**src/rtl/bus_ctrl_pkg.sv**
```systemverilog
// Shared types and constants for the hct74245 bus sequencer.
package bus_ctrl_pkg;

   typedef enum logic [1:0] {
      IDLE    = 2'd0,
      TURN    = 2'd1,
      XFER    = 2'd2,
      RELEASE = 2'd3
   } state_e;

   localparam logic DIR_A2B = 1'b1;
   localparam logic DIR_B2A = 1'b0;

   function automatic int unsigned max_u(input int unsigned a, input int unsigned b);
      return (a > b) ? a : b;
   endfunction

endpackage

```
**src/rtl/cycle_down_counter.sv**
```systemverilog
// Loadable down-counter with a zero flag; saturates at 0 so it never wraps.
module cycle_down_counter #(
   parameter int unsigned WIDTH = 2
) (
   input  logic             clk,
   input  logic             _reset,
   input  logic             load,
   input  logic [WIDTH-1:0] load_val,
   input  logic             dec,
   output logic             zero
);

   logic [WIDTH-1:0] cnt_q;

   // Load has priority over decrement; decrement stops at 0.
   always_ff @(posedge clk) begin
      if (!_reset) begin
         cnt_q <= '0;
      end else if (load) begin
         cnt_q <= load_val;
      end else if (dec && (cnt_q != '0)) begin
         cnt_q <= cnt_q - WIDTH'(1);
      end
   end

   // Zero flag is purely a decode of the count.
   always_comb begin
      zero = (cnt_q == '0);
   end

endmodule

```
**src/rtl/hct245_bus_ctrl.sv**
```systemverilog
// Sequencer for one hct74245 transceiver: owns dir/nOE and the local A-side
// driver, inserting dead cycles so the two A-side drivers never overlap.
module hct245_bus_ctrl
   import bus_ctrl_pkg::*;
#(
   parameter int unsigned WIDTH       = 8,
   parameter int unsigned TURN_CYCLES = 1,
   parameter int unsigned XFER_CYCLES = 2,
   parameter string       NAME        = "BUSCTL",
   parameter int unsigned LOG         = 0
) (
   input  logic             clk,
   input  logic             _reset,
   input  logic             req,
   input  logic             we,
   input  logic [WIDTH-1:0] wdata,
   output logic             ack,
   output logic             busy,
   output logic [WIDTH-1:0] rdata,
   output logic             dir,
   output logic             nOE,
   output logic             a_oe,
   output logic [WIDTH-1:0] a_out,
   input  logic [WIDTH-1:0] a_in
);

   localparam int unsigned CNT_W = $clog2(max_u(TURN_CYCLES, XFER_CYCLES)) + 1;

   if (TURN_CYCLES == 0 || XFER_CYCLES == 0 || LOG > 1) begin : g_bad_param
      $error("%s: TURN_CYCLES and XFER_CYCLES must be >= 1, LOG must be 0 or 1", NAME);
   end

   state_e           state_q, state_d;
   logic             cnt_load, cnt_dec, cnt_zero;
   logic [CNT_W-1:0] cnt_val;

   cycle_down_counter #(
      .WIDTH (CNT_W)
   ) u_cnt (
      .clk      (clk),
      ._reset   (_reset),
      .load     (cnt_load),
      .load_val (cnt_val),
      .dec      (cnt_dec),
      .zero     (cnt_zero)
   );

   // Next-state and counter control.
   always_comb begin
      state_d  = state_q;
      cnt_load = 1'b0;
      cnt_dec  = 1'b0;
      cnt_val  = '0;
      unique case (state_q)
         IDLE: begin
            if (req) begin
               state_d  = TURN;
               cnt_load = 1'b1;
               cnt_val  = CNT_W'(TURN_CYCLES - 1);
            end
         end
         TURN: begin
            if (cnt_zero) begin
               state_d  = XFER;
               cnt_load = 1'b1;
               cnt_val  = CNT_W'(XFER_CYCLES - 1);
            end else begin
               cnt_dec = 1'b1;
            end
         end
         XFER: begin
            if (cnt_zero) begin
               state_d = RELEASE;
            end else begin
               cnt_dec = 1'b1;
            end
         end
         RELEASE: state_d = IDLE;
         default: state_d = IDLE;
      endcase
   end

   // State register.
   always_ff @(posedge clk) begin
      if (!_reset) begin
         state_q <= IDLE;
      end else begin
         state_q <= state_d;
      end
   end

   // Request capture (dir only moves on the IDLE->TURN edge) and read-data sampling.
   always_ff @(posedge clk) begin
      if (!_reset) begin
         dir   <= DIR_B2A;
         a_out <= '0;
         rdata <= '0;
      end else begin
         if (state_q == IDLE && req) begin
            dir   <= we;
            a_out <= wdata;
         end
         if (state_q == XFER && cnt_zero && dir == DIR_B2A) begin
            rdata <= a_in;
         end
      end
   end

   // Pin decode; a_oe is gated by dir so A is never driven while the transceiver drives it.
   always_comb begin
      nOE  = (state_q != XFER);
      a_oe = ((state_q == TURN) || (state_q == XFER)) && (dir == DIR_A2B);
      ack  = (state_q == RELEASE);
      busy = (state_q != IDLE);
   end

endmodule

```
**config.mk**
```make
export PLATFORM = asap7
export DESIGN_NAME = hct245_bus_ctrl
export DESIGN_NICKNAME = d
export VERILOG_FILES = /design/src/rtl/bus_ctrl_pkg.sv /design/src/rtl/cycle_down_counter.sv /design/src/rtl/hct245_bus_ctrl.sv
export SDC_FILE = /design/constraint.sdc
export NUM_CORES = 1
export LEC_CHECK = 0
export ABC_AREA = 1
export BUFFER_PORTS_ARGS = -buffer_cell BUFx4_ASAP7_75t_R
export CAP_MARGIN = 10
export CORE_MARGIN = 1
export CORE_UTILIZATION = 45
export CORNER = TC
export CTS_CLUSTER_DIAMETER = 40
export DETAILED_ROUTE_END_ITERATION = 8
export GPL_TIMING_DRIVEN = 0
export PLACE_DENSITY = 0.81
export SETUP_SLACK_MARGIN = 5.0
export SLEW_MARGIN = 20
export SYNTH_ARGS = -nofsm -noshare
export SYNTH_HDL_FRONTEND = slang
export SYNTH_HIERARCHICAL = 1
export SYNTH_MINIMUM_KEEP_SIZE = 0
export SYNTH_SLANG_ARGS = --single-unit
```
**constraint.sdc**
```tcl
# times in ps, capacitances in fF
create_clock -name clk -period 290 [get_ports clk]
set_clock_uncertainty 15 [all_clocks]
set_input_delay 29 -clock clk [delete_from_list [all_inputs] [get_ports clk]]
set_output_delay 29 -clock clk [all_outputs]
set_load 0.5 [all_outputs]
```
* Yosys cells after proc, flatten, opt, wreduce, memory -nomap -nowiden
Index checks and enable logic that the tools add are counted.
** Storage, ports and cells
- Output and inout bits :: 21
- Flip-flop bits (word level) :: 21
** Cells by class
- Equality and inequality tests :: 7
- Reduce and logical (&&, ||, !) cells :: 13
- Bitwise operators :: 1
- Muxes and demuxes :: 13
- $add $sub $neg :: 1
** Operators with widths (count)
- $mux W2 :: 5
- $ne A2 B2 Y1 const B :: 4
- $pmux W2 S4 :: 1
- $mux W1 :: 6
- $reduce_bool A2 Y1 :: 3
- $logic_and A1 B1 Y1 :: 5
- $eq A2 B2 Y1 const B :: 2
- $logic_not A2 Y1 :: 2
- $reduce_and A3 Y1 :: 1
- $eq A2 B1 Y1 const B :: 1
- $pmux W1 S2 :: 1
- $reduce_or A2 Y1 :: 1
- $sub A2 B1 Y2 const B :: 1
- $logic_or A1 B1 Y1 :: 1
- $not A1 Y1 :: 1

* Logic depth before layout (Yosys ltp)
Gate-level depths: netlist of run 1.
- Word-level depth :: 6
- Gate-level depth with buffers :: 8
- Mapped depth without buffers :: 7

* Hierarchy
The synthesis of run 1 kept the hierarchy.
** By module, submodules not included
- hct245_bus_ctrl :: cells an instance 116, area each 16.111 um2, seq. area each 5.540 um2, instances 1
- cycle_down_counter :: cells an instance 17, area each 1.866 um2, seq. area each 0.583 um2, instances 1

* Worst setup path before layout of run 1
No wires, ideal clock.
- Path kind :: register -> register
- From :: register state_q[0]
- To :: register u_cnt.cnt_q[0]
- Setup slack :: 51.4 ps
- Required time :: 254.4 ps
- Stages on the path, launching flop included :: 8
- Arrival time :: 203.0 ps
- Path through :: DFFHQNx1 BUFx12f AND3x4 BUFx12f AO21x2 INVx1 OAI21x1 AOI21x1
** Between the ends
- Elaborated cells between the ends (all ways) :: 10
- Classes of those cells :: eq/ne (2); mux (4); reduce/logical (4)
** RTL lines
- from (decl) :: RTL line hct245_bus_ctrl.sv:33 : state_e state_q, state_d;
- from (signal assigned) :: RTL line hct245_bus_ctrl.sv:88 : state_q <= state_d;
- $eq A2 B1 Y1 / $logic_not A2 Y1 (equally long branches) :: RTL line hct245_bus_ctrl.sv:54 : unique case (state_q)
- $pmux W1 S2 (*) :: RTL line hct245_bus_ctrl.sv:54
- net cnt_load :: RTL line hct245_bus_ctrl.sv:34 : logic cnt_load, cnt_dec, cnt_zero;
- $mux W2 / $reduce_bool A2 Y1 (equally long branches)
- to (signal assigned) :: RTL line cycle_down_counter.sv:20 : cnt_q <= load_val;
- to (signal assigned) :: RTL line cycle_down_counter.sv:22 : cnt_q <= cnt_q - WIDTH'(1);
- to (decl) :: RTL line cycle_down_counter.sv:13 : logic [WIDTH-1:0] cnt_q;
Mark *: on every way through the listed nets, which the timed path passes. The rest lies on a longest branch.
A chain may end at the register's enable or synchronous reset.

* Worst setup path in the final report of run 1
- From :: register state_q[1]
- To :: output a_oe
** Between the ends
- Cells in the longest elaborated chain, start to end :: 3
- Elaborated cells between the ends (all ways) :: 4
- Classes of those cells :: eq/ne (2); reduce/logical (2)
** RTL lines
- $eq A2 B1 Y1 / $eq A2 B2 Y1 (equally long branches) :: RTL line hct245_bus_ctrl.sv:112 : a_oe = ((state_q == TURN) || (state_q == XFER)) && (dir == DIR_A2B);
- $logic_or A1 B1 Y1 (*) :: RTL line hct245_bus_ctrl.sv:112
- $logic_and A1 B1 Y1 (*) :: RTL line hct245_bus_ctrl.sv:112
- to (decl) :: RTL line hct245_bus_ctrl.sv:22 : output logic a_oe,
Mark *: on every way between the ends. The rest lies on a longest branch, timed or not.

==> out/qor.csv, run 1 <==
stage,metric,value,unit
clock_network,clock_latency,48,ps
routing,first_pass_iters,2,
routing,drc,0,
pwr,netSwitchingFraction,36.6,%
clock_network,cts_tree,built,
worst_setup_path,crit_fanout,7,
worst_setup_path,ff2ff_path_depth,7,
yosys,synth-main-ff-cell,DFFHQNx1,
sta,fin_hold_ws,3.77,ps
worst_setup_path,worstPathArrival,228,ps
pwr,p_per_area,11100,nW/µm²
finish,seqCellArea,6.12,µm²
yosys,syn_avg_cell_area,0.135,µm²
routing,vias,1245,
yosys,ys_seq_area_share,34.1,%
worst_setup_path,worstSetupEndpointType,primary output,
clock_network,numCtsBuffers,3,
yosys,synthArstFlopShare,0,%
routing,routedWlPerCell,1.36,µm
finish,syn2layout_area_growth,40.6,%
sta,worstMarginPinSlew,67.0,ps
pwr,finalPower,0.000280,W
yosys,syn_area,18.0,µm²
worst_setup_path,r2r-start,state_q[0]$_SDFFE_PN0P_,
floorplan,fp.dieW,8.32,µm
run,cap_violations,0,
worst_hold_path,worstHoldStart,_reset,
routing,ant_nets,0,
place,io_buffers,40,
clock_network,clk_pin_slew,36,ps
floorplan,die_h,8.32,µm
finish,multi_input_area,9.61,µm²
clock_network,cts-root-buf,BUFx2,
yosys,synth_seq_cells,21,
pwr,p_int,0.000178,W
worst_setup_path,regToRegSetupSlack,46,ps
yosys,yosysTopAreaCell,DFFHQNx1,
clock_network,clockBufferDepth,2,
sta,rsz0062_at_grt,no,
yosys,synth_top_cell_area_share,34.1,%
yosys,syn_inst,133,
floorplan,core_area,38.9,µm²
global_routing,grt_pass1_wl,562,µm
sta,slew_headroom,79.1,%
worst_hold_path,min_path_type,in -> reg,
clock_network,cts.sinks,21,
yosys,synth_area_leaders,"DFFHQNx1 34%, AOI21x1 14%, NAND2x2 9.7%",
sta,hold_viol,0,
pwr,cellLeakagePower,24.1,nW
yosys,synth_most_common_cell,INVx1,
global_routing,grt_pass1_vias,1330,
routing,drt-total-wl,329,µm
worst_setup_path,r2r_end,u_cnt/cnt_q[1]$_SDFFE_PN0P_,
pwr,switchingPower,0.000102,W
worst_setup_path,crit_path_start_kind,register,
place,post-dp-hpwl,257,µm
worst_setup_path,crit_type,reg -> out,
global_routing,grt_use_total,6.51,%
sta,fmax,3680,MHz
pwr,p_clk_share,18.6,%
routing,drtIter0Drc,48,
finish,final_nets,217,
floorplan,io_pins,41,
yosys,synth_nets,153,
sta,slew_violations,0,
worst_hold_path,hold_depth,4,
yosys,yosysWarnings,33,
sta,min_period,272,ps
place,globalplace.congestion,0.507,
pwr,power_frac_seq,37.2,%
finish,antenna_cells,0,
worst_hold_path,worstHoldEndpoint,u_cnt/cnt_q[0]$_SDFFE_PN0P_,
worst_setup_path,cp.required,246,ps
floorplan,rows,23,
pwr,p_comb_share,44.2,%
clock_network,h-tree-depth,1,
floorplan,die-area,69.2,µm²
routing,viasPerCell,5.14,
sta,fin_crit_sh,93.7,%
floorplan,initial_core_util,46.2,%
yosys,synth_commonest_cells,"24 x INVx1, 21 x AOI21x1, 21 x DFFHQNx1",
finish,drive_gt1_share,46.9,%
sta,setup_tns,0,ps
run_status,outcome,"complete, no violations",
finish,n_fill_cell,192,
yosys,synthDistinctLibCells,22,
pwr,ir_drop,3.06,mV
global_routing,grt_max_degree,13,
global_routing,overflow,0,
sta,setup_viol,0,
[sequential cells by signal (all words and copies together), names as in the netlist]
signal	cells
rdata	8
u_cnt/cnt_q	2
dir	1
a_out	8
state_q	2
[metal layers]
layer  wire length (µm)  global-route usage, %  vias up
M1                    -                      -      534
M2                  109                   11.6      612
M3                  170                   14.2       73
M4                   31                   2.80       26
M5                   18                   3.07        0
M6                    0                      0        0
M7                    0                      0        -
[logic make-up (layout without fill, tap and decap cells)]
family,after synthesis,after routing,synth area share (%)
AO/OA/AOI/OAI,32,32,20.6
other,1,1,0.243
AND/OR/NAND/NOR,47,47,32.5
flip-flops,21,21,34.1
buffers and inverters,32,95,12.6
[placed cells by master, fill, tap and decap left out, types with 2 or more instances in the layout]
cell type  count
NAND2x2       12
NOR2x2         3
BUFx4         40
BUFx12f        3
NOR2x1         5
NAND2x1       13
NAND3x1        9
DFFHQNx1      21
OAI21x1        9
INVx1         24
INVx2          2
AOI21x1       21
BUFx2         22
[cell type report]
type | instances | area share (%)
tap | 46 | 5.31
multi-input combinational | 79 | 38.0
buffer | 4 | 3.40
sequential | 21 | 24.2
clock buffer | 4 | 1.67
timing repair buffer | 59 | 21.7
inverter | 28 | 5.54
tie | 1 | 0.173
[worst max path at each step]
stage	slack (ps)	from	to
after floorplan	51	state_q[0]$_SDFFE_PN0P_	u_cnt/cnt_q[0]$_SDFFE_PN0P_
after global routing	9	state_q[1]$_SDFFE_PN0P_	a_oe
after CTS	13	state_q[1]$_SDFFE_PN0P_	a_oe
after global placement	46	state_q[0]$_SDFFE_PN0P_	u_cnt/cnt_q[0]$_SDFFE_PN0P_
after detailed placement	44	state_q[0]$_SDFFE_PN0P_	u_cnt/cnt_q[0]$_SDFFE_PN0P_
final	18	state_q[1]$_SDFFE_PN0P_	a_oe
[per-stage QoR]
step,utilization (%),cell area [µm²],cells,worst slack (ps)
floorplan,-,18.0,133,51.4
CTS,64.8,25.2,242,12.8
global placement,60.2,23.4,219,46.5
detailed placement,60.2,23.4,219,44.1
global route,65.0,25.3,242,8.93
finish,65.0,25.3,242,18.4
[what timing repair did]
item / CTS / global route
endpoints found under the hold margin: 20 / 0
resized for setup: 0 / 1
setup endpoints to repair: 1 / 1
pin swaps: 1 / 0
setup buffers: 1 / 0
gates cloned: 0 / 0
hold buffers: 18 / 0
[power by group through the flow]
stage          registers (W)  clock network [W]  logic (W)
2_1_floorplan       0.000108                  0  0.0000901
3_3_place_gp        0.000108                  0   0.000117
3_5_place_dp        0.000108                  0   0.000119
4_1_cts             0.000104          0.0000533   0.000124
5_1_grt             0.000105          0.0000552   0.000130
6_report            0.000104          0.0000522   0.000124
[worst max-delay path, cell delays in order (launching register included)]
cell,delay (ps)
DFFHQNx1,65
BUFx12f,26
INVx2,15
NOR2x2,18
NOR2x2,14
NOR2x1,11
BUFx4,28
(Power assumes the default switching activity.)
==> inputs of run 2 (changes only) <==
==> constraint.sdc (replaced) <==
# times in ps, capacitances in fF
create_clock -name clk -period 300 [get_ports clk]
set_clock_uncertainty 15 [all_clocks]
set_input_delay 30 -clock clk [delete_from_list [all_inputs] [get_ports clk]]
set_output_delay 30 -clock clk [all_outputs]
set_load 2 [all_outputs]
==> run 2 against run 1 <==
  * Combinational power barely moved
  * Clock power is 3.8% lower
  * Die area did not move
  * Critical path depth is the same
  * Power is 2.2% lower
  * Global-route usage is essentially flat
  * Wire length decreased by 0.91%
  * Highest routed layer unchanged
==> out/qor.csv, run 2 (synthesized netlist as in run 1, its figures left out) <==
stage,metric,value,unit
clock_network,cts-root-buf,BUFx2,
pwr,power_frac_seq,36.8,%
floorplan,core_area,38.9,µm²
run_status,outcome,"complete, no violations",
sta,fmax,3580,MHz
worst_setup_path,crit_fanout,7,
place,globalplace.congestion,0.507,
sta,setup_slack,20.8,ps
sta,worstMarginPinSlew,66.7,ps
clock_network,clockBufferDepth,2,
sta,hold_viol,0,
pwr,cellLeakagePower,24.0,nW
routing,ant_nets,0,
pwr,switchingPower,0.000102,W
routing,routedWlPerCell,1.35,µm
sta,fin_crit_sh,93.1,%
worst_setup_path,worstSetupEndpointType,primary output,
routing,viasPerCell,5.07,
floorplan,initial_core_util,46.2,%
worst_setup_path,crit_path_max_incr_delay,65,ps
worst_setup_path,worstPathArrival,234,ps
pwr,netSwitchingFraction,37.4,%
sta,min_period,279,ps
worst_setup_path,crit_path_start_kind,register,
sta,slew_headroom,79.1,%
floorplan,rows,23,
routing,vias,1228,
global_routing,grt_max_degree,13,
finish,reg.largest.list,"a_out: 8 flops, rdata: 8 flops",
finish,syn2layout_area_growth,40.3,%
worst_setup_path,cp.required,255,ps
worst_setup_path,cp_slowest_cell,DFFHQNx1,
finish,drive_gt1_share,46.4,%
finish,n_fill_cell,191,
sta,rsz0062_at_grt,no,
finish,layout_common_cells,"40 x BUFx4, 24 x INVx1, 22 x BUFx2",
pwr,p_clk_share,18.3,%
sta,setup_viol,0,
clock_network,h-tree-depth,1,
finish,antenna_cells,0,
global_routing,grt_pass1_vias,1322,
pwr,ir_drop,3.01,mV
routing,wl_m2,107,µm
clock_network,cts_tree,built,
worst_setup_path,path_cells,BUFx12f > INVx2 > NOR2x1 > NOR2x2 > NOR2x1 > BUFx4,
place,post-dp-hpwl,257,µm
sta,setup_tns,0,ps
floorplan,die_h,8.32,µm
routing,first_pass_iters,2,
routing,drt-total-wl,326,µm
sta,slew_violations,0,
worst_setup_path,crit_type,reg -> out,
worst_hold_path,min_path_type,in -> reg,
clock_network,clock_latency,48,ps
finish,final_common_cell,BUFx4,
sta,fin_hold_ws,5.06,ps
finish,final_nets,217,
clock_network,cts.sinks,21,
routing,drtIter0Drc,18,
routing,drc,0,
pwr,p_per_area,10900,nW/µm²
global_routing,grt_use_total,6.48,%
global_routing,overflow,0,
routing,m3WireLength,169,µm
global_routing,grt_pass1_wl,560,µm
floorplan,fp.dieW,8.32,µm
floorplan,die-area,69.2,µm²
run,cap_violations,0,
clock_network,clk_pin_slew,36,ps
clock_network,numCtsBuffers,3,
worst_setup_path,cp_top_family,buffers and inverters,
pwr,p_comb_share,44.9,%
place,pre_cts_ws,54.1,ps
pwr,p_int,0.000172,W
floorplan,io_pins,41,
worst_setup_path,crit_top_cell,NOR2x1,
place,io_buffers,40,
worst_setup_path,crit_buf_inv,3,
routing,dr_wl_m4,30,µm
run 2: changes by cell type in the layout (fill, tap and decap cells not counted):
cell,previous run,this run
NOR2x1,5,6
NOR2x2,3,2
run 2: layout make-up:
cell class	instances	area [µm²]	share of cell area [%]
clock buffer	4	0.423	1.68
inverter	28	1.40	5.55
tap	46	1.34	5.32
timing repair buffer	59	5.48	21.7
buffer	4	0.860	3.41
multi-input combinational	79	9.55	37.9
sequential	21	6.12	24.3
tie	1	0.0437	0.173
run 2: worst reg2reg max path, stage delays in order, from the launching register on:
cell      delay [ps]
DFFHQNx1          65
BUFx12f           27
AND3x4            30
BUFx12f           23
AO21x2            36
INVx1             14
OAI21x1           12
AOI21x1           13
run 2: repair_timing:
item | 4_1_cts | 5_1_grt
setup endpoints to repair | 0 | 1
hold endpoints to repair | 20 | 0
gates resized for setup | 0 | 0
hold buffers | 18 | 0
setup buffers | 0 | 1
run 2: stage by stage:
step           utilization [%]  area [µm²]  cells  total power [W]
6_report                  64.8        25.2    242         0.000274
5_1_grt                   64.8        25.2    242         0.000283
4_1_cts                   64.6        25.1    241         0.000276
3_5_place_dp              60.2        23.4    219         0.000224
3_3_place_gp              60.2        23.4    219         0.000222
2_1_floorplan                -        18.0    133         0.000196
run 2: worst paths after layout:
check / from / slack (ps) / endpoint / cells after the start
max reg2reg: state_q[0]$_SDFFE_PN0P_ / 56 / u_cnt/cnt_q[0]$_SDFFE_PN0P_ / 7
min reg2reg: rdata[6]$_SDFFE_PN0P_ / 47 / rdata[6]$_SDFFE_PN0P_ / 3
max: state_q[1]$_SDFFE_PN0P_ / 21 / a_oe / 6
min: _reset / 5 / u_cnt/cnt_q[0]$_SDFFE_PN0P_ / 4
run 2: power groups by stage:
stage	Clock, W	Combinational, W	Sequential (W)
2_1_floorplan	0	0.0000915	0.000104
3_3_place_gp	0	0.000118	0.000104
3_5_place_dp	0	0.000120	0.000105
4_1_cts	0.0000516	0.000124	0.000101
5_1_grt	0.0000533	0.000129	0.000101
6_report	0.0000502	0.000123	0.000101
run 2: metal layers:
layer / track usage (%) / vias to the layer above / share of wire, %
M7: 0 / - / 0
M6: 0 / 0 / 0
M5: 3.07 / 0 / 5.5
M4: 2.80 / 26 / 9.2
M3: 14.1 / 67 / 52
M2: 11.6 / 601 / 33
M1: - / 534 / -
==> inputs of run 3 (changes only) <==
- CELL_PAD_IN_SITES_DETAIL_PLACEMENT: default -> 0
- CELL_PAD_IN_SITES_GLOBAL_PLACEMENT: default -> 2
- CORE_UTILIZATION: 45 -> 33
- MAX_ROUTING_LAYER: default -> M5
- PLACE_DENSITY: 0.81 -> 0.91
==> run 3 against run 2 <==
  * Cell count up 3.7%
  * Wire length rose by 1.8%
  * Via count up 0.73%
  * Combinational power about the same
  * Non-clock buffer count increased by 1
  * Sequential share of layout area fell by 0.30 points
  * Critical path depth stayed put
  * Global-route usage about the same
  * Flip-flop and latch count did not move
  * Sequential power about the same
  * Critical path type unchanged
==> out/qor.csv, run 3 (synthesized netlist as in run 1, its figures left out) <==
stage,metric,value,unit
run_status,outcome,"complete, no violations",
finish,reg.largest.list,"a_out: 8 flops, rdata: 8 flops",
sta,fin_crit_sh,93.0,%
sta,min_period,279,ps
worst_setup_path,crit_type,reg -> out,
sta,rsz0062_at_grt,no,
sta,slew_violations,0,
clock_network,clockBufferDepth,2,
pwr,p_comb_share,44.9,%
routing,drc,0,
floorplan,rows,27,
clock_network,ctsResizeCount,0,
routing,first_pass_iters,2,
sta,fmax,3580,MHz
pwr,p_clk_share,18.8,%
place,pre_cts_ws,55.4,ps
pwr,switchingPower,0.000105,W
sta,slew_headroom,78.3,%
finish,drive_gt1_share,46.7,%
clock_network,cts_tree,built,
clock_network,cts-root-buf,BUFx2,
clock_network,clk_pin_slew,42,ps
place,post-dp-hpwl,274,µm
global_routing,grt_use_total,6.47,%
worst_setup_path,r2r_end,u_cnt/cnt_q[0]$_SDFFE_PN0P_,
pwr,power_frac_seq,36.3,%
finish,antenna_cells,0,
worst_hold_path,min_path_type,in -> reg,
pwr,cellLeakagePower,24.2,nW
run,cap_violations,0,
sta,fin_hold_ws,4.90,ps
finish,final_common_cell,BUFx4,
floorplan,die_h,9.38,µm
pwr,ir_drop,2.81,mV
clock_network,numCtsBuffers,3,
clock_network,h-tree-depth,1,
finish,syn2layout_area_growth,42.1,%
routing,viasPerCell,4.93,
worst_setup_path,cp.required,255,ps
floorplan,io_pins,41,
worst_setup_path,ff2ff_path_depth,7,
worst_setup_path,r2r-start,state_q[0]$_SDFFE_PN0P_,
worst_setup_path,cp-endpoint,a_oe,
finish,n_fill_cell,255,
finish,post-route-util,47.7,%
floorplan,fp.dieW,9.38,µm
worst_setup_path,worstPathArrival,234,ps
worst_setup_path,critPathLaunch,state_q[1]$_SDFFE_PN0P_,
place,io_buffers,40,
routing,drt-total-wl,332,µm
worst_setup_path,crit_fanout,7,
floorplan,die-area,88.0,µm²
sta,hold_viol,0,
routing,vias,1237,
finish,layout_common_cells,"40 x BUFx4, 24 x INVx1, 22 x BUFx2",
clock_network,clock_latency,47,ps
floorplan,initial_core_util,33.6,%
finish,final_nets,218,
global_routing,overflow,0,
routing,ant_nets,0,
sta,worstMarginPinSlew,69.6,ps
clock_network,cts.sinks,21,
routing,drtIter0Drc,3,
global_routing,grt_pass1_vias,1343,
place,placed_area,23.6,µm²
sta,setup_tns,0,ps
sta,setup_viol,0,
routing,routedWlPerCell,1.32,µm
worst_setup_path,worstSetupEndpointType,primary output,
floorplan,core_area,53.5,µm²
sta,setup_slack,21.0,ps
global_routing,grt_pass1_wl,567,µm
pwr,p_per_area,10900,nW/µm²
global_routing,grt_max_degree,13,
pwr,netSwitchingFraction,37.9,%
place,globalplace.congestion,0.531,
pwr,p_int,0.000172,W
worst_setup_path,crit_path_start_kind,register,
finish,stdcell_area,25.5,µm²
worst_setup_path,regToRegSetupSlack,56,ps
==> run 3: cell count changes in the layout (fill, tap and decap cells not counted) <==
| cell | previous run | this run |
|---|---|---|
| BUFx3 | 1 | 2 |
==> run 3: power groups by stage <==
stage | logic, W | clock network (W) | registers [W]
global placement | 0.000118 | 0 | 0.000104
detailed placement | 0.000120 | 0 | 0.000105
CTS | 0.000124 | 0.0000523 | 0.000101
finish | 0.000125 | 0.0000522 | 0.000101
global route | 0.000130 | 0.0000545 | 0.000101
floorplan | 0.0000915 | 0 | 0.000104
==> run 3: worst min path at each step <==
stage | start | endpoint | depth (start not counted)
final | wdata[6] | a_out[6]$_SDFFE_PN0P_ | 4
after global routing | _reset | u_cnt/cnt_q[0]$_SDFFE_PN0P_ | 4
after global placement | _reset | u_cnt/cnt_q[0]$_SDFFE_PN0P_ | 3
after CTS | _reset | u_cnt/cnt_q[0]$_SDFFE_PN0P_ | 4
after detailed placement | _reset | u_cnt/cnt_q[0]$_SDFFE_PN0P_ | 3
after floorplan | _reset | u_cnt/cnt_q[0]$_SDFFE_PN0P_ | 2
==> run 3: final cells by class <==
type	instances	area, µm²	area share (%)
Tie cell	1	0.0437	0.171
Tap cell	54	1.57	6.16
Clock buffer	4	0.423	1.66
Timing Repair Buffer	60	5.57	21.8
Buffer	4	0.860	3.37
Sequential cell	21	6.12	24.0
Inverter	28	1.40	5.48
Multi-Input combinational cell	79	9.55	37.4
==> run 3: timing repair <==
| action | CTS | global route |
|---|---|---|
| hold buffers | 18 | 0 |
| endpoints found under the hold margin | 20 | 0 |
| setup buffers | 0 | 2 |
| setup endpoints to repair | 0 | 1 |
==> run 3: metal layers <==
layer	GRT usage [%]	wire, µm	vias up
M7	-	0	-
M6	-	0	0
M5	1.81	22	0
M4	2.39	24	25
M3	10.0	159	51
M2	9.95	126	625
M1	-	-	536
==> run 3: worst max-delay path: stages, from the launching register on <==
cell      delay [ps]
DFFHQNx1          66
BUFx12f           26
INVx2             13
NOR2x1            22
NOR2x2            17
NOR2x1            11
BUFx4             30
==> run 3: metrics by stage <==
stage	std cells	total power [W]
floorplan	133	0.000196
global placement	227	0.000223
detailed placement	227	0.000225
CTS	249	0.000277
global route	251	0.000285
finish	251	0.000277
